Note: the PDK is modified. The flow below ran on IHP SG13G2 with a modified .lib file, in which the cells' delays, pin capacitances and power were randomly rescaled. The results are therefore not those of the original IHP SG13G2. The other PDK files (.lef, .gds, wire RC) are unchanged.

### src/rtl/layer_desc_dispatcher.sv
// Walks a table of 7-word layer descriptors in SRAM, issuing one layer at a time to the
// layer decoder and waiting for the datapath to finish each one before fetching the next.
module layer_desc_dispatcher #(
    parameter int ADDR_W = 16
) (
    input  logic              clk,
    input  logic              rst_n,
    input  logic              start_i,
    input  logic [ADDR_W-1:0] desc_base_i,
    input  logic [5:0]        num_layers_i,
    output logic              desc_rd_en_o,
    output logic [ADDR_W-1:0] desc_addr_o,
    input  logic [31:0]       desc_rdata_i,
    input  logic              layer_done_i,
    output logic              uLD_en_o,
    output logic [5:0]        layer_id_o,
    output logic [1:0]        layer_type_o,
    output logic [7:0]        in_R_o,
    output logic [7:0]        in_C_o,
    output logic [10:0]       in_D_o,
    output logic [10:0]       out_K_o,
    output logic [1:0]        stride_o,
    output logic [1:0]        pad_T_o,
    output logic [1:0]        pad_B_o,
    output logic [1:0]        pad_L_o,
    output logic [1:0]        pad_R_o,
    output logic [3:0]        flags_o,
    output logic [7:0]        quant_scale_o,
    output logic [31:0]       base_ifmap_o,
    output logic [31:0]       base_weight_o,
    output logic [31:0]       base_bias_o,
    output logic [31:0]       base_ofmap_o,
    output logic [5:0]        cur_layer_o,
    output logic              busy_o,
    output logic              done_o
);

    typedef enum logic [2:0] {
        S_IDLE,
        S_FETCH,
        S_ISSUE,
        S_WAIT_DONE,
        S_FIN
    } state_t;

    typedef struct packed {
        logic [5:0]  layer_id;
        logic [1:0]  layer_type;
        logic [7:0]  in_r;
        logic [7:0]  in_c;
        logic [10:0] in_d;
        logic [10:0] out_k;
        logic [1:0]  stride;
        logic [1:0]  pad_t;
        logic [1:0]  pad_b;
        logic [1:0]  pad_l;
        logic [1:0]  pad_r;
        logic [3:0]  flags;
        logic [7:0]  quant_scale;
        logic [31:0] base_ifmap;
        logic [31:0] base_weight;
        logic [31:0] base_bias;
        logic [31:0] base_ofmap;
    } desc_t;

    state_t            state, state_nxt;
    logic [ADDR_W-1:0] desc_ptr;
    logic [5:0]        num;
    logic [5:0]        idx;
    logic [3:0]        wcnt;
    logic [2:0]        cap_idx;
    logic              cap_en;
    logic              fetch_last;
    logic              last_layer;
    desc_t             shadow;
    desc_t             fields;

    // wcnt 0..6 issue reads, 1..7 capture the word read the cycle before, 8 hands off to ISSUE
    assign fetch_last = (state == S_FETCH) && (wcnt == 4'd8);
    assign cap_en     = (state == S_FETCH) && (wcnt != 4'd0) && (wcnt <= 4'd7);
    assign cap_idx    = 3'(wcnt - 4'd1);
    assign last_layer = (({1'b0, idx} + 7'd1) == {1'b0, num});

    always_ff @(posedge clk or negedge rst_n) begin
        if (!rst_n) state <= S_IDLE;
        else        state <= state_nxt;
    end

    always_comb begin
        state_nxt = state;
        case (state)
            S_IDLE:      if (start_i) state_nxt = (num_layers_i == 6'd0) ? S_FIN : S_FETCH;
            S_FETCH:     if (fetch_last) state_nxt = S_ISSUE;
            S_ISSUE:     state_nxt = S_WAIT_DONE;
            S_WAIT_DONE: if (layer_done_i) state_nxt = last_layer ? S_FIN : S_FETCH;
            S_FIN:       state_nxt = S_IDLE;
            default:     state_nxt = S_IDLE;
        endcase
    end

    always_ff @(posedge clk or negedge rst_n) begin
        if (!rst_n) begin
            desc_ptr <= '0;
            num      <= '0;
            idx      <= '0;
            wcnt     <= '0;
            shadow   <= '0;
            fields   <= '0;
        end else begin
            case (state)
                S_IDLE: if (start_i) begin
                    desc_ptr <= desc_base_i;
                    num      <= num_layers_i;
                    idx      <= '0;
                    wcnt     <= '0;
                end
                S_FETCH: begin
                    wcnt <= wcnt + 4'd1;
                    if (fetch_last) fields <= shadow;
                end
                S_WAIT_DONE: if (layer_done_i && !last_layer) begin
                    idx      <= idx + 6'd1;
                    desc_ptr <= desc_ptr + ADDR_W'(3'd7);
                    wcnt     <= '0;
                end
                default: ;
            endcase

            // Only the architected fields are kept; reserved bits are dropped on capture
            if (cap_en) begin
                case (cap_idx)
                    3'd0: begin
                        shadow.layer_id   <= desc_rdata_i[5:0];
                        shadow.layer_type <= desc_rdata_i[7:6];
                        shadow.in_r       <= desc_rdata_i[15:8];
                        shadow.in_c       <= desc_rdata_i[23:16];
                        shadow.pad_t      <= desc_rdata_i[25:24];
                        shadow.pad_b      <= desc_rdata_i[27:26];
                        shadow.pad_l      <= desc_rdata_i[29:28];
                        shadow.pad_r      <= desc_rdata_i[31:30];
                    end
                    3'd1: begin
                        shadow.in_d   <= desc_rdata_i[10:0];
                        shadow.out_k  <= desc_rdata_i[21:11];
                        shadow.stride <= desc_rdata_i[23:22];
                        shadow.flags  <= desc_rdata_i[27:24];
                    end
                    3'd2:    shadow.quant_scale <= desc_rdata_i[7:0];
                    3'd3:    shadow.base_ifmap  <= desc_rdata_i;
                    3'd4:    shadow.base_weight <= desc_rdata_i;
                    3'd5:    shadow.base_bias   <= desc_rdata_i;
                    default: shadow.base_ofmap  <= desc_rdata_i;
                endcase
            end
        end
    end

    assign desc_rd_en_o = (state == S_FETCH) && (wcnt < 4'd7);
    assign desc_addr_o  = desc_rd_en_o ? (desc_ptr + ADDR_W'(wcnt)) : '0;
    assign uLD_en_o     = (state == S_ISSUE);
    assign busy_o       = (state != S_IDLE);
    assign done_o       = (state == S_FIN);
    assign cur_layer_o  = idx;

    assign layer_id_o    = fields.layer_id;
    assign layer_type_o  = fields.layer_type;
    assign in_R_o        = fields.in_r;
    assign in_C_o        = fields.in_c;
    assign in_D_o        = fields.in_d;
    assign out_K_o       = fields.out_k;
    assign stride_o      = fields.stride;
    assign pad_T_o       = fields.pad_t;
    assign pad_B_o       = fields.pad_b;
    assign pad_L_o       = fields.pad_l;
    assign pad_R_o       = fields.pad_r;
    assign flags_o       = fields.flags;
    assign quant_scale_o = fields.quant_scale;
    assign base_ifmap_o  = fields.base_ifmap;
    assign base_weight_o = fields.base_weight;
    assign base_bias_o   = fields.base_bias;
    assign base_ofmap_o  = fields.base_ofmap;

endmodule
### config.mk
export PLATFORM = ihp-sg13g2
export DESIGN_NAME = layer_desc_dispatcher
export DESIGN_NICKNAME = d
export VERILOG_FILES = /design/src/rtl/layer_desc_dispatcher.sv
export SDC_FILE = /design/constraint.sdc
export NUM_CORES = 1
export LEC_CHECK = 0
export ABC_AREA = 1
export BUFFER_PORTS_ARGS = -buffer_cell sg13g2_buf_4
export CAP_MARGIN = 5
export CORE_MARGIN = 24
export CORE_UTILIZATION = 50
export DETAILED_ROUTE_END_ITERATION = 7
export LIB_FILES = /design/modified/sg13g2_stdcell_typ_1p20V_25C.lib
export PLACE_DENSITY = 0.82
export SLEW_MARGIN = 20
export SYNTH_ARGS = -nofsm -noshare
export SYNTH_HDL_FRONTEND = slang
export SYNTH_SLANG_ARGS = --single-unit
### constraint.sdc
create_clock -name clk -period 1.5 [get_ports clk]
set_clock_uncertainty 0.1 [all_clocks]
set_input_delay 0 -clock clk [delete_from_list [all_inputs] [get_ports clk]]
set_output_delay 0 -clock clk [all_outputs]
set_load 0.05 [all_outputs]
### ihp-sg13g2_excerpts/config.mk
# Excerpt of ihp-sg13g2/config.mk
# The design's config.mk overrides what is set with ?=.
export DONT_USE_CELLS += \
sg13g2_lgcp_1 \
sg13g2_sighold \
sg13g2_slgcp_1 \
sg13g2_dfrbp_2
export IO_PLACER_V ?= Metal2
export IO_PLACER_H ?= Metal3
export CORE_MARGIN ?= 17.5
export PLACE_DENSITY ?= 0.65
export MIN_ROUTING_LAYER    ?= Metal2
export MAX_ROUTING_LAYER    ?= Metal5
### ihp-sg13g2_excerpts/tech.lef
# Excerpt of ihp-sg13g2/lef/sg13g2_tech.lef
LAYER Metal1
  TYPE ROUTING ;
  DIRECTION HORIZONTAL ;
  PITCH 0.42 ;
  WIDTH 0.16 ;
END Metal1
LAYER Metal2
  TYPE ROUTING ;
  DIRECTION VERTICAL ;
  PITCH 0.48 ;
  WIDTH 0.20 ;
END Metal2
LAYER Metal3
  TYPE ROUTING ;
  DIRECTION HORIZONTAL ;
  PITCH 0.42 ;
  WIDTH 0.20 ;
END Metal3
LAYER Metal4
  TYPE ROUTING ;
  DIRECTION VERTICAL ;
  PITCH 0.48 ;
  WIDTH 0.20 ;
END Metal4
LAYER Metal5
  TYPE ROUTING ;
  DIRECTION HORIZONTAL ;
  PITCH 0.42 ;
  WIDTH 0.20 ;
END Metal5
# Excerpt of ihp-sg13g2/lef/sg13g2_stdcell.lef
SITE CoreSite
  CLASS CORE ;
  SIZE 0.48 BY 3.78 ;
END CoreSite
### ihp-sg13g2_excerpts/setRC.tcl
# Excerpt of ihp-sg13g2/setRC.tcl
# kohm/um and pF/um, for estimates until the routed wires are extracted.
set_layer_rc -layer Metal2 -resistance 2.53519E-03 -capacitance 1.69121E-04
set_layer_rc -layer Metal3 -resistance 1.54329E-03 -capacitance 1.82832E-04
set_layer_rc -layer Metal4 -resistance 6.31424E-04 -capacitance 1.66454E-04
set_layer_rc -layer Metal5 -resistance 6.84051E-04 -capacitance 8.57431E-05
set_wire_rc -signal -resistance 2.07259E-03 -capacitance 1.73072E-04
set_wire_rc -clock -resistance 2.48603E-03 -capacitance 1.44812E-04
### ihp-sg13g2_excerpts/modified/cells.lib
/* Modified .lib (not the original IHP SG13G2 values) */
/* Excerpt of the modified library that the flow read. Cells: for some kinds of gate, the type with
   the most total area after synthesis of the first run. It also covers part of the worst setup path
   after layout of the first run. Delay tables are given for some arcs of that path, cut to the rows
   and columns near its slews and loads. Where several tables fit an arc's edges, the slowest sets
   its delay; tables that set no delay on this path are left out. The other tables are samples, cut
   to their first index points. Everything else is left out. */
/* /design/modified/sg13g2_stdcell_typ_1p20V_25C.lib (modified) */
library (sg13g2_stdcell_typ_1p20V_25C) {
  delay_model : table_lookup;
  capacitive_load_unit (1,pf);
  leakage_power_unit : "1pW";
  time_unit : "1ns";
  voltage_unit : "1V";
  nom_voltage : 1.2;
  power_lut_template (POWER_7x7ds1) {
    variable_1 : input_transition_time;
    variable_2 : total_output_net_capacitance;
  }
  lu_table_template (TIMING_DELAY_7x7ds1) {
    variable_1 : input_net_transition;
    variable_2 : total_output_net_capacitance;
  }
  power_lut_template (passive_POWER_7x1ds1) {
    variable_1 : input_transition_time;
  }
  cell (sg13g2_a21oi_1) {
    area : 9.072;
    cell_leakage_power : 165.992;
    pin (Y) {
      direction : "output";
      function : "!((A1*A2)+B1)";
      max_capacitance : 0.3;
    }
    pin (A1) {
      direction : "input";
      capacitance : 0.00241114;
    }
    pin (A2) {
      direction : "input";
      capacitance : 0.00243959;
    }
    pin (B1) {
      direction : "input";
      capacitance : 0.00230263;
    }
  }
  cell (sg13g2_a21oi_2) {
    area : 14.5152;
    pin (Y) {
      direction : "output";
      function : "!((A1*A2)+B1)";
      max_capacitance : 0.6;
      timing () {
        related_pin : "B1";
        timing_sense : negative_unate;
        timing_type : combinational;
        when : "(A1 * !A2)";
        cell_fall (TIMING_DELAY_7x7ds1) {
          index_1 ("0.0186, 0.0966");
          index_2 ("0.001, 0.0468");
          values ( \
            "0.0220447, 0.0813008", \
            "0.0434086, 0.131987" \
          );
        }
      }
    }
    pin (A1) {
      direction : "input";
      capacitance : 0.00465043;
    }
    pin (A2) {
      direction : "input";
      capacitance : 0.00486422;
    }
    pin (B1) {
      direction : "input";
      capacitance : 0.00451209;
    }
  }
  cell (sg13g2_buf_1) {
    area : 7.2576;
    pin (X) {
      direction : "output";
      function : "A";
      max_capacitance : 0.3;
      timing () {
        related_pin : "A";
        timing_sense : positive_unate;
        timing_type : combinational;
        cell_fall (TIMING_DELAY_7x7ds1) {
          index_1 ("0.0966, 0.174, 0.3294, 0.6408");
          index_2 ("0.001, 0.0234");
          values ( \
            "0.129077, 0.214625", \
            "0.159186, 0.246831", \
            "0.200415, 0.293829", \
            "0.254692, 0.358281" \
          );
        }
      }
    }
    pin (A) {
      direction : "input";
      capacitance : 0.00169754;
    }
  }
  cell (sg13g2_buf_8) {
    area : 23.5872;
    cell_leakage_power : 1496.21;
    pin (X) {
      direction : "output";
      function : "A";
      max_capacitance : 2.4;
    }
    pin (A) {
      direction : "input";
      capacitance : 0.00642433;
    }
  }
  cell (sg13g2_dfrbpq_1) {
    area : 48.9888;
    cell_leakage_power : 832.141;
    pin (Q) {
      direction : "output";
      function : "IQ";
      max_capacitance : 0.3;
    }
    pin (CLK) {
      direction : "input";
      capacitance : 0.00207726;
      internal_power () {
        rise_power (passive_POWER_7x1ds1) {
          index_1 ("0.0186, 0.0966");
          values ( \
            "0.00706995, 0.00682272" \
          );
        }
      }
    }
    pin (D) {
      direction : "input";
      capacitance : 0.00106471;
    }
    pin (RESET_B) {
      direction : "input";
      capacitance : 0.00381499;
    }
    ff (IQ,IQN) {
      clear : "RESET_B'";
      clocked_on : "CLK";
      next_state : "D";
    }
  }
  cell (sg13g2_dfrbpq_2) {
    area : 50.8032;
    pin (Q) {
      direction : "output";
      function : "IQ";
      max_capacitance : 0.6;
      timing () {
        related_pin : "CLK";
        timing_sense : non_unate;
        timing_type : rising_edge;
        cell_fall (TIMING_DELAY_7x7ds1) {
          index_1 ("0.0186, 0.0966, 0.174");
          index_2 ("0.001, 0.0468");
          values ( \
            "0.190147, 0.261253", \
            "0.232985, 0.304008", \
            "0.261844, 0.332862" \
          );
        }
      }
    }
    pin (CLK) {
      direction : "input";
      capacitance : 0.00208429;
    }
    pin (D) {
      direction : "input";
      capacitance : 0.00106746;
    }
    pin (RESET_B) {
      direction : "input";
      capacitance : 0.00384804;
    }
    ff (IQ,IQN) {
      clear : "RESET_B'";
      clocked_on : "CLK";
      next_state : "D";
    }
  }
  cell (sg13g2_inv_1) {
    area : 5.4432;
    cell_leakage_power : 127.266;
    pin (Y) {
      direction : "output";
      function : "!(A)";
      max_capacitance : 0.3;
    }
    pin (A) {
      direction : "input";
      capacitance : 0.00260938;
    }
  }
  cell (sg13g2_inv_4) {
    area : 10.8864;
    pin (Y) {
      direction : "output";
      function : "!(A)";
      max_capacitance : 1.2;
      timing () {
        related_pin : "A";
        timing_sense : negative_unate;
        timing_type : combinational;
        cell_rise (TIMING_DELAY_7x7ds1) {
          index_1 ("0.0186, 0.0966");
          index_2 ("0.001, 0.0936");
          values ( \
            "0.0210546, 0.106356", \
            "0.0391432, 0.159798" \
          );
        }
      }
    }
    pin (A) {
      direction : "input";
      capacitance : 0.0102112;
    }
  }
  cell (sg13g2_mux2_1) {
    area : 18.144;
    cell_leakage_power : 477.898;
    pin (X) {
      direction : "output";
      function : "(!S*A0)+(S*A1)";
      max_capacitance : 0.3;
      timing () {
        related_pin : "A0";
        timing_sense : positive_unate;
        timing_type : combinational;
        cell_rise (TIMING_DELAY_7x7ds1) {
          index_1 ("0.0186, 0.0966, 0.174");
          index_2 ("0.001, 0.0234");
          values ( \
            "0.0793178, 0.150218", \
            "0.114972, 0.186207", \
            "0.139235, 0.211366" \
          );
        }
      }
    }
    pin (A0) {
      direction : "input";
      capacitance : 0.0025303;
    }
    pin (A1) {
      direction : "input";
      capacitance : 0.002625;
    }
    pin (S) {
      direction : "input";
      capacitance : 0.00459578;
    }
  }
  cell (sg13g2_nand2_1) {
    area : 7.2576;
    cell_leakage_power : 145.43;
    pin (Y) {
      direction : "output";
      function : "!(A*B)";
      max_capacitance : 0.3;
      internal_power () {
        related_pin : "B";
        rise_power (POWER_7x7ds1) {
          index_1 ("0.0186, 0.0966, 0.174");
          index_2 ("0.001, 0.0234, 0.039");
          values ( \
            "0.00113171, 0.00121731, 0.00120299", \
            "0.0010432, 0.00113833, 0.00114134", \
            "0.0011107, 0.00110255, 0.00112408" \
          );
        }
      }
    }
    pin (A) {
      direction : "input";
      capacitance : 0.00213559;
    }
    pin (B) {
      direction : "input";
      capacitance : 0.00220381;
    }
  }
  cell (sg13g2_nand2_2) {
    area : 10.8864;
    pin (Y) {
      direction : "output";
      function : "!(A*B)";
      max_capacitance : 0.6;
      timing () {
        related_pin : "A";
        timing_sense : negative_unate;
        timing_type : combinational;
        cell_fall (TIMING_DELAY_7x7ds1) {
          index_1 ("0.0186, 0.0966");
          index_2 ("0.001, 0.0468, 0.078");
          values ( \
            "0.0258159, 0.119493, 0.181336", \
            "0.0452577, 0.157993, 0.220588" \
          );
        }
      }
    }
    pin (A) {
      direction : "input";
      capacitance : 0.0041378;
    }
    pin (B) {
      direction : "input";
      capacitance : 0.00422772;
    }
  }
  cell (sg13g2_nor2_1) {
    area : 7.2576;
    cell_leakage_power : 106.971;
    pin (Y) {
      direction : "output";
      function : "!(A+B)";
      max_capacitance : 0.3;
      timing () {
        related_pin : "A";
        timing_sense : negative_unate;
        timing_type : combinational;
        cell_rise (TIMING_DELAY_7x7ds1) {
          index_1 ("0.0186, 0.0966, 0.174");
          index_2 ("0.001, 0.0234");
          values ( \
            "0.0423674, 0.174646", \
            "0.0662667, 0.20608", \
            "0.0792527, 0.233508" \
          );
        }
      }
    }
    pin (A) {
      direction : "input";
      capacitance : 0.00212848;
    }
    pin (B) {
      direction : "input";
      capacitance : 0.00204334;
    }
  }
  cell (sg13g2_o21ai_1) {
    area : 9.072;
    cell_leakage_power : 316.6;
    pin (Y) {
      direction : "output";
      function : "!((A1+A2)*B1)";
      max_capacitance : 0.3;
      timing () {
        related_pin : "A1";
        timing_sense : negative_unate;
        timing_type : combinational;
        cell_rise (TIMING_DELAY_7x7ds1) {
          index_1 ("0.0186, 0.0966, 0.174");
          index_2 ("0.001, 0.0234");
          values ( \
            "0.0895676, 0.29966", \
            "0.127767, 0.343083", \
            "0.152605, 0.380245" \
          );
        }
      }
      internal_power () {
        related_pin : "B1";
        rise_power (POWER_7x7ds1) {
          index_1 ("0.0186, 0.0966");
          index_2 ("0.001, 0.0234, 0.039");
          values ( \
            "0.00107021, 0.00139475, 0.00138993", \
            "0.000973288, 0.00124559, 0.00127022" \
          );
        }
      }
    }
    pin (A1) {
      direction : "input";
      capacitance : 0.00306811;
    }
    pin (A2) {
      direction : "input";
      capacitance : 0.00303995;
    }
    pin (B1) {
      direction : "input";
      capacitance : 0.00292076;
    }
  }
  cell (sg13g2_xnor2_1) {
    area : 14.5152;
    cell_leakage_power : 247.354;
    pin (Y) {
      direction : "output";
      function : "!(A^B)";
      max_capacitance : 0.3;
      timing () {
        related_pin : "A";
        timing_sense : non_unate;
        timing_type : combinational;
        cell_rise (TIMING_DELAY_7x7ds1) {
          index_1 ("0.0186, 0.0966, 0.174");
          index_2 ("0.001, 0.0234");
          values ( \
            "0.0641874, 0.21997", \
            "0.0966866, 0.257928", \
            "0.116876, 0.290713" \
          );
        }
      }
    }
    pin (A) {
      direction : "input";
      capacitance : 0.00494718;
    }
    pin (B) {
      direction : "input";
      capacitance : 0.00447771;
    }
  }
}
The following results are with the modified .lib, not the original.
# Yosys cells after proc, flatten, opt, wreduce, memory -nomap -nowiden
# Index checks and enable logic that the tools add are counted.
# totals
regBits,427
input_bits,58
word_cells,105
# op_classes
add_sub_neg,6
order_cmp,2
eq_ne,15
mux,16
bitwise_logic,1
reduce_logical,26
# ops
cell,n
$mux 16,3
$pmux 16 s2,1
$reduce_and 2->1,9
$add 16x3->16 const B,1
$add 16x4->16,1
$mux 3,5
$eq 3x2->1 const B,4
$mux 6,2
$pmux 3 s4,1
$pmux 4 s3,1
$pmux 6 s2,1
$eq 3x3->1 const B,3
$reduce_and 3->1,3
$mux 4,2
$ne 2x2->1 const B,4
$add 6x1->7 const B,1
$eq 7x6->1,1
$add 6x1->6 const B,1
$eq 3x1->1 const B,2
$logic_not 3->1,2
$logic_not 6->1,1
$reduce_bool 3->1,2
$reduce_or 6->1,1
$logic_and 1x1->1,5
other kinds (9),9

# Longest topological paths before layout
# Gate-level depths: netlist of the first run.
# logic_depth
ltp_word,6
depth_mapped,16
mapped_depth_nobuf,14

# Worst setup path after synthesis of the first run
# OpenSTA, ideal clock, no wires.
# synth_path
kind,reg-to-reg
startpoint,register idx[0] (netlist: cur_layer_o[0])
endpoint,register idx[5] (netlist: cur_layer_o[5])
arrival_time_ps,1485
slack_ps,-220
stages_incl_launch_ff,14
n_path_buf,3
path_cell_list,dfrbpq_1 -> buf_8 -> nand3_1 -> nor2_2 -> nand2_2 -> xnor2_1 -> nand2_1 -> nand2_2 -> nand3_1 -> buf_8 -> nand2_2 -> buf_8 -> nand2_2 -> nand2_1
# synth_between
elab_chain_cells,6
word_cells_on_any_way,9
classes_between,add/sub: 2; eq/ne: 2; mux: 2; reduce/logical: 3
# synth_rtl
item,line_no,text
start: declaration,69,logic [5:0] idx;
start signal: assignment,122,idx <= idx + 6'd1;
$add 6x1->7,82,"assign last_layer = (({1'b0, idx} + 7'd1) == {1'b0, num});"
$eq 7x6->1,82,
$logic_not 1->1,121,S_WAIT_DONE: if (layer_done_i && !last_layer) begin
$logic_and 1x1->1,121,
$ne 2x2->1 (no source line),-,
$reduce_and 3->1 (no source line),-,
# Several ways; a longest one is shown, not always the timed one. The select of a mux whose other input is x is not followed.
# A chain may end at the register's enable or synchronous reset.

# Worst setup path after layout of the first run
# layout_path
startpoint,register wcnt[1]
endpoint,output port desc_addr_o[10]
# layout_between
elab_chain_cells,3
word_cells_on_any_way,4
classes_between,add/sub: 1; order compare: 1; mux: 1; reduce/logical: 1
# layout_rtl
item,line_no,text
start: declaration,70,logic [3:0] wcnt;
start signal: assignment,118,wcnt <= wcnt + 4'd1;
branches (longest 2 deep; another with $add 16x4->16),-,
$mux 16 (*),159,assign desc_addr_o = desc_rd_en_o ? (desc_ptr + ADDR_W'(wcnt)) : '0;
end: declaration,12,"output logic [ADDR_W-1:0] desc_addr_o,"
# Every way passes the cells marked *.

# The excerpt's cells in the synthesized netlist of the first run
# synth_cells_by_type
cell,n,total_area_um2
dfrbpq_1,427,20918.2
nand2_1,288,2090.2
o21ai_1,205,1859.8
mux2_1,79,1433.4
a21oi_1,135,1224.7
nor2_1,168,1219.3
inv_1,196,1066.9
buf_8,35,825.6
nand2_2,34,370.1
buf_1,28,203.2
xnor2_1,6,87.1
a21oi_2,1,14.5
types not in the excerpt (15),171,1948.5
total,1773,33261.4

# Cell delays on the worst setup path of the routed design of the first run
# With extracted wires. A load is pins plus wire; the timer also models wire resistance, so a delay can differ from the table's value at that load.
# layout_path_start
kind,reg-to-output
launch_clk_at_ns,0.5033
# layout_path_arcs
cell,pins,edge_in_out,input_wire_delay_ns,in_slew_ns,load_cap_pF,cell_delay_ns
dfrbpq_2,CLK to Q,rise to fall,0.0000,0.0396,0.0107,0.2167
buf_8,A to X,fall to fall,0.0001,0.0342,0.0209,0.1170
inv_4,A to Y,fall to rise,0.0001,0.0356,0.0099,0.0339
nand2_2,A to Y,rise to fall,0.0001,0.0257,0.0080,0.0421
nand2_2,A to Y,fall to rise,0.0001,0.0395,0.0082,0.0342
nand2_2,B to Y,rise to fall,0.0001,0.0307,0.0072,0.0475
nand2_2,A to Y,fall to rise,0.0001,0.0334,0.0093,0.0341
nand2_2,A to Y,rise to fall,0.0001,0.0351,0.0077,0.0442
nand2_2,A to Y,fall to rise,0.0000,0.0397,0.0076,0.0334
nand2_2,A to Y,rise to fall,0.0001,0.0317,0.0103,0.0487
nand2_2,A to Y,fall to rise,0.0001,0.0478,0.0217,0.0568
nand3_1,C to Y,rise to fall,0.0006,0.0608,0.0250,0.2035
buf_1,A to X,fall to fall,0.0002,0.2096,0.0095,0.2022
nand2_2,A to Y,fall to rise,0.0002,0.0653,0.0101,0.0442
a21oi_2,B1 to Y,rise to fall,0.0001,0.0354,0.0091,0.0382
buf_8,A to X,fall to fall,0.0001,0.0554,0.0584,0.1516
# layout_capture
arrival_time_ns,1.8555
required_time_ns,1.4000
slack_ns,-0.4555

The following results are with the modified .lib, not the original.
==> results.yml, run 1 <==
power_and_ir_drop:
  cellPowerDensity_mw_per_mm2: 736
  power_uw: 32200
  ir_worst_vdd_mv: 10.1
  p_leak_uw: 3.75
placed_design:
  dp_hpwl_um: 57100
  place_area_sq_mm: 0.0378
  port_buffers: 279
  gp_congestion: 0.545
floorplanning:
  initial_core_util_pct: 51.0
  fp.coreArea_sq_mm: 0.0653
  row_count: 67
  die_y_um: 306
  taps: 0
  die_w_um: 306
  ios: 280
  die_area_sq_mm: 0.0936
setup_path:
  cpMostUsedCell: "nand2_2"
  cp.required_ps: 1400
  critPathArrivalTime_ps: 1860
  critPathMaxStageDelay_ps: 220
  critPathCaptureType: "output port"
  criticalPathCategory: "reg -> out"
  path_max_fanout: 6
  start_kind: "register"
  path_buf_inv: 4
  crit_start: "wcnt[1]$_DFFE_PN0P_"
  crit_path_cell_trace: "buf_8 -> inv_4 -> nand2_2 -> nand2_2 -> nand2_2 -> nand2_2 -> nand2_2 -> nand2_2 -> nand2_2 -> nand2_2 -> nand3_1 -> buf_1 -> nand2_2 -> a21oi_2 -> buf_8"
  r2r_start: "cur_layer_o[0]$_DFFE_PN0P_"
  cp_slowest_cell: "dfrbpq_2"
  crit_family: "simple AND/OR/NAND/NOR gates"
synth:
  yosysMostFrequentCell: "dfrbpq_1"
  ys.flop_type: "dfrbpq_1"
  ys_top_cells_by_count: "dfrbpq_1, nand2_1, o21ai_1, inv_1, nor2_1"
  synth_warnings: 1
  yosysTopAreaCellShare_pct: 62.9
  synth-compound-area-share_pct: 9.48
  yosysSeqAreaShare_pct: 62.9
  syn_area_per_cell_sq_um: 18.8
  synth.area.mux_share_pct: 4.31
  syn_area_sq_mm: 0.0333
  synth_comb_area_leader: "simple AND/OR/NAND/NOR gates"
  synthDistinctLibCells: 27
  ys_seq_elements: 427
  yosys.area.top_type: "dfrbpq_1"
  synth-xor-area-share_pct: 0.480
  synthSimpleGateAreaFrac_pct: 13.7
  synthTopCellsByArea: "dfrbpq_1, nand2_1, o21ai_1, mux2_1, a21oi_1"
  synth_nets: 1831
  syn_inst: 1773
layout:
  layout-drive-gt1-share_pct: 27.5
  fin_nets: 2461
  final_area_sq_mm: 0.0438
  final_util_pct: 67.0
  syn_to_final_growth_pct: 31.5
  nFillCells: 2672
  n_antenna_cell: 0
outcome:
  violations: "setup timing"
  status: "complete, but fails checks"
timing:
  drv_slew: 0
  slew_headroom_pct: 86.2
  hold_viol_final: 0
  setup_viol: 237
  whs_ps: 221
  fmax_mhz: 511
  min_period_ps: 1960
  fin_tns_setup_ps: -20390
  worst_slack_ps: -455
  rsz0062_at_grt: "yes"
  worstMarginPinSlew_ps: 346
  fin_crit_sh_pct: 130
  drv_fanout: 0
clock_network:
  clock_path_buffers: 3
  h-tree-depth: 3
  cts_num_sinks: 427
  numCtsBuffers: 63
  clockRootBuffer: "buf_8"
  tritoncts: "done"
  clk_pin_slew_ps: 40
  worstSkewPairLatency_ps: 500
routing:
  vias: 14712
  dr_wl_metal3_um: 31900
  routed.top_layer: "Metal5"
  drcViolationCount: 0
  antenna_left: 0
  wl_metal2_um: 42000
  wl_metal4_um: 3740
  wl_per_cell_um: 32.3
  drtPass1Iterations: 5
  initialDrtViolationCount: 1143
  viasPerCell: 6.12
  wirelength_um: 77700
global_route:
  grt_overflow: 0
  antenna_found_initial: 0
  grt_pass1_vias: 14543
  grt_pass1_wl_um: 113000
  grt_start_max_net_pins: 9
  grt_use_total_pct: 10.4
flow_run:
  cap_violations: 0
min_path:
  min_from: "num_layers_i[4]"
  hold_class: "in -> reg"
[path summary, 6_finish.rpt]
check | to | slack [ps] | depth (start not counted)
hold reg to reg | shadow[184]$_DFFE_PN0P_ | 230 | 2
hold / removal | num[4]$_DFFE_PN0P_ | 220 | 3
min in group asynchronous | base_ifmap_o[26]$_DFFE_PN0P_ | 520 | 3
setup reg to reg | desc_ptr[5]$_DFFE_PN0P_ | -260 | 11
setup / recovery | desc_addr_o[10] | -460 | 15
max in group asynchronous | shadow[104]$_DFFE_PN0P_ | 40 | 5
[layout make-up]
type	instances	area, sq um	share of cell area [%]
Sequential cell	427	20900	47.8
Multi-Input combinational cell	1016	9700	22.2
Clock inverter	1	10.9	0.0249
Clock buffer	65	2750	6.29
Inverter	199	1110	2.54
Timing Repair Buffer	696	9240	21.1
[routing by layer]
layer,vias up,track usage [%]
Metal1,7281,-
Metal2,6908,27.0
Metal3,518,15.4
Metal4,5,0.387
Metal5,-,0
[where the power goes]
group / internal, uW / total, uW / switching, uW
Clock: 3250 / 5890 / 2630
Combinational: 3170 / 10700 / 7510
Sequential: 14000 / 15600 / 1610
[placed cells by master, fill, tap and decap left out, types with 6 or more instances in the layout]
master         instances
nand2b_1               9
a21oi_2                9
nand3_1               37
dfrbpq_1             418
dlygate4sd3_1         57
buf_2                 74
nor3_2                18
nor2_1               148
inv_2                  7
xnor2_1                6
mux2_1                79
nor2_2                26
dfrbpq_2               9
buf_16                62
o21ai_1              205
nand2_2               79
buf_8                 86
a21oi_1              127
buf_4                283
inv_1                189
nand2_1              243
buf_1                199
[registers in the layout, summed over array words and instances, names as in the netlist, 8 cells and up]
name / cells
base_bias_o: 32
base_ifmap_o: 32
base_ofmap_o: 32
base_weight_o: 32
desc_ptr: 16
in_C_o: 8
in_D_o: 11
in_R_o: 8
out_K_o: 11
quant_scale_o: 8
shadow: 196
[cells by family (layout without fill, tap and decap cells)]
logic type,Yosys count,after routing
multiplexers,79,79
flip-flops,427,427
XOR/XNOR,11,11
AO/OA/AOI/OAI,346,346
AND/OR/NAND/NOR,580,580
buffers and inverters,330,961
[per-stage QoR]
stage,instances,setup WS (ps)
6_report,2404,-455
5_1_grt,2404,-632
4_1_cts,2387,-423
3_5_place_dp,2234,-295
3_3_place_gp,2234,-160
2_1_floorplan,1773,-143
[worst register-to-register path, stage delays in order, from the launching register on]
cell and delay (ps):
dfrbpq_2 260, nand3_1 120, nor2_2 120, nand2_2 90, xnor2_1 140, nand2_1 80, nand2_2 40, nand3_1 190
nand2_2 190, buf_8 190, nand2_2 60, nand2_2 40
[what timing repair did]
item / CTS / global route
setup buffers: 31 / 21
setup endpoints to repair: 365 / 407
endpoints found under the hold margin: 239 / 0
resized for setup: 194 / 123
pin swaps: 38 / 41
hold buffers: 57 / 0
(Power assumes the default switching activity.)
==> run 2, diff against run 1 <==
--- a/config.mk
+++ b/config.mk
@@ -6,13 +6,13 @@
 export NUM_CORES = 1
 export LEC_CHECK = 0
 export ABC_AREA = 1
-export BUFFER_PORTS_ARGS = -buffer_cell sg13g2_buf_4
 export CAP_MARGIN = 5
 export CORE_MARGIN = 24
 export CORE_UTILIZATION = 50
 export DETAILED_ROUTE_END_ITERATION = 7
+export DONT_BUFFER_PORTS = 1
 export LIB_FILES = /design/modified/sg13g2_stdcell_typ_1p20V_25C.lib
-export PLACE_DENSITY = 0.82
+export PLACE_DENSITY = 0.77
 export SLEW_MARGIN = 20
 export SYNTH_ARGS = -nofsm -noshare
 export SYNTH_HDL_FRONTEND = slang
The following results are with the modified .lib, not the original.
==> run 2 against run 1 <==
The run ends with hold timing, setup timing unresolved. Critical endpoint is now desc_addr_o[8]. Sequential cell count unchanged. Clock-buffer cell count unchanged. First-iteration DRC count increased by 26%. Cell count decreased by 11%. Largest cell class unchanged. Global-route usage decreased by 0.74 points. Highest routed layer unchanged. Critical path type unchanged. Routed wire length increased by 3.5%. Critical path depth increased by 1.
==> results.yml, run 2 (synthesis gave the netlist of run 1 again) <==
outcome:
  status: "complete, but fails checks"
  violations: "hold timing, setup timing"
global_route:
  grt_pass1_wl_um: 105000
  grt_start_max_net_pins: 428
  grt_use_total_pct: 9.67
  grt_pass1_vias: 13300
  antenna_found_initial: 2
  grt_overflow: 0
floorplanning:
  die_w_um: 306
  row_count: 67
  fp.coreArea_sq_mm: 0.0653
  taps: 0
  ios: 280
  initial_core_util_pct: 51.0
  die_y_um: 306
  die_area_sq_mm: 0.0936
clock_network:
  clock_path_buffers: 3
  worstSkewPairLatency_ps: 510
  tritoncts: "done"
  cts_num_sinks: 427
  numCtsBuffers: 63
  holdBufCountCts: 56
  clockRootBuffer: "buf_8"
  clk_pin_slew_ps: 40
  h-tree-depth: 3
setup_path:
  criticalPathCategory: "reg -> out"
  r2r_slack_ps: -260
  path_max_fanout: 5
  r2r_start: "state[2]$_DFFE_PN0P_"
  ff2ff_path_depth: 11
  rr_endpoint: "shadow[49]$_DFFE_PN0P_"
  critPathCaptureType: "output port"
  cp.required_ps: 1400
  critPathArrivalTime_ps: 1870
  start_kind: "register"
layout:
  most-common-layout-cells: "dfrbpq_1, nand2_1, o21ai_1"
  final_util_pct: 68.9
  fin_nets: 2195
  layout_commonest_cell: "dfrbpq_1"
  register_area_sq_mm: 0.0209
  nFillCells: 2438
  layout-drive-gt1-share_pct: 29.7
  multi_input_area_sq_mm: 0.0105
  top_register: "shadow"
  n_antenna_cell: 0
  final_area_sq_mm: 0.0450
  syn_to_final_growth_pct: 35.2
  largest_reg_flops: 196
routing:
  wl_metal2_um: 43700
  drcViolationCount: 0
  viasPerCell: 6.63
  vias: 14177
  wl_metal4_um: 4030
  wl_per_cell_um: 37.6
  antenna_left: 0
  dr_wl_metal3_um: 32600
  initialDrtViolationCount: 1438
  wirelength_um: 80400
  drtPass1Iterations: 4
timing:
  whs_ps: -447
  drv_slew: 0
  worst_slack_ps: -466
  rsz0062_at_grt: "yes"
  hold_viol_final: 427
  min_period_ps: 1970
  drv_fanout: 0
  worstMarginPinSlew_ps: 523
  fmax_mhz: 509
  slew_headroom_pct: 79.1
  setup_viol: 431
  fin_crit_sh_pct: 131
power_and_ir_drop:
  p_leak_uw: 3.73
  cellPowerDensity_mw_per_mm2: 710
  ir_worst_vdd_mv: 20.0
  power_uw: 31900
placed_design:
  gp_congestion: 0.540
  dp_hpwl_um: 49200
  port_buffers: 0
  place_area_sq_mm: 0.0335
  place_worst_setup_slack_ps: -228
min_path:
  hold_class: "in -> async"
flow_run:
  cap_violations: 0
-- run 2: cell types whose count changed in the layout (fill, tap and decap cells not counted), sizes merged --
cell         before  now
buf             704  439
dlygate4sd3      57   56
-- run 2: what timing repair did --
item,in CTS,in global routing
gates resized for setup,431,402
pin swaps,43,63
setup buffers,64,49
endpoints found under the hold margin,560,211
endpoints found under the setup margin,380,427
-- run 2: critical path: stages, from the launching register on --
cell,delay [ps]
dfrbpq_2,220
buf_8,120
inv_4,30
nand2_2,40
nand2_2,30
nand2_2,40
nand2_2,40
nand2_2,40
nand2_2,40
nand2_2,50
nand2_2,50
nand2_2,80
buf_8,140
nor2_2,90
nor2_2,50
nor3_2,120
buf_8,180
-- run 2: final cells by class --
cell class / count / area share (%)
Timing Repair Buffer: 430 / 21.4
Clock buffer: 65 / 6.12
Clock inverter: 1 / 0.0242
Inverter: 199 / 2.51
Multi-Input combinational cell: 1016 / 23.4
Sequential cell: 427 / 46.6
-- run 2: report_power, final --
part / switching [uW] / total, uW / internal (uW)
clock network: 2730 / 5980 / 3250
logic: 4380 / 7130 / 2750
registers: 4760 / 18800 / 14000
-- run 2: how the worst max path moves through the flow --
stage / depth (start not counted) / endpoint / start / slack (ps)
4_1_cts: 16 / desc_addr_o[15] / wcnt[1]$_DFFE_PN0P_ / -430
3_3_place_gp: 8 / base_weight_o[15]$_DFFE_PN0P_ / wcnt[1]$_DFFE_PN0P_ / -110
2_1_floorplan: 9 / desc_addr_o[11] / state[2]$_DFFE_PN0P_ / -140
3_5_place_dp: 8 / base_ofmap_o[18]$_DFFE_PN0P_ / wcnt[1]$_DFFE_PN0P_ / -230
5_1_grt: 16 / desc_addr_o[8] / wcnt[1]$_DFFE_PN0P_ / -590
6_report: 16 / desc_addr_o[8] / wcnt[1]$_DFFE_PN0P_ / -470
-- run 2: stage by stage --
| stage | hold WS (ps) | instances | TNS (ps) |
|---|---|---|---|
| floorplan | 10.6 | 1773 | -3590 |
| global placement | 21.8 | 1924 | -8310 |
| detailed placement | 25.4 | 1924 | -25630 |
| CTS | -306 | 2107 | -24300 |
| global route | -311 | 2138 | -98190 |
| finish | -447 | 2138 | -53070 |
-- run 2: layer usage --
layer,share of wire [%],vias up,global-route usage [%]
Metal1,-,6760,-
Metal2,54,6877,24.0
Metal3,41,534,15.0
Metal4,5.0,6,0.614
Metal5,0.055,-,0
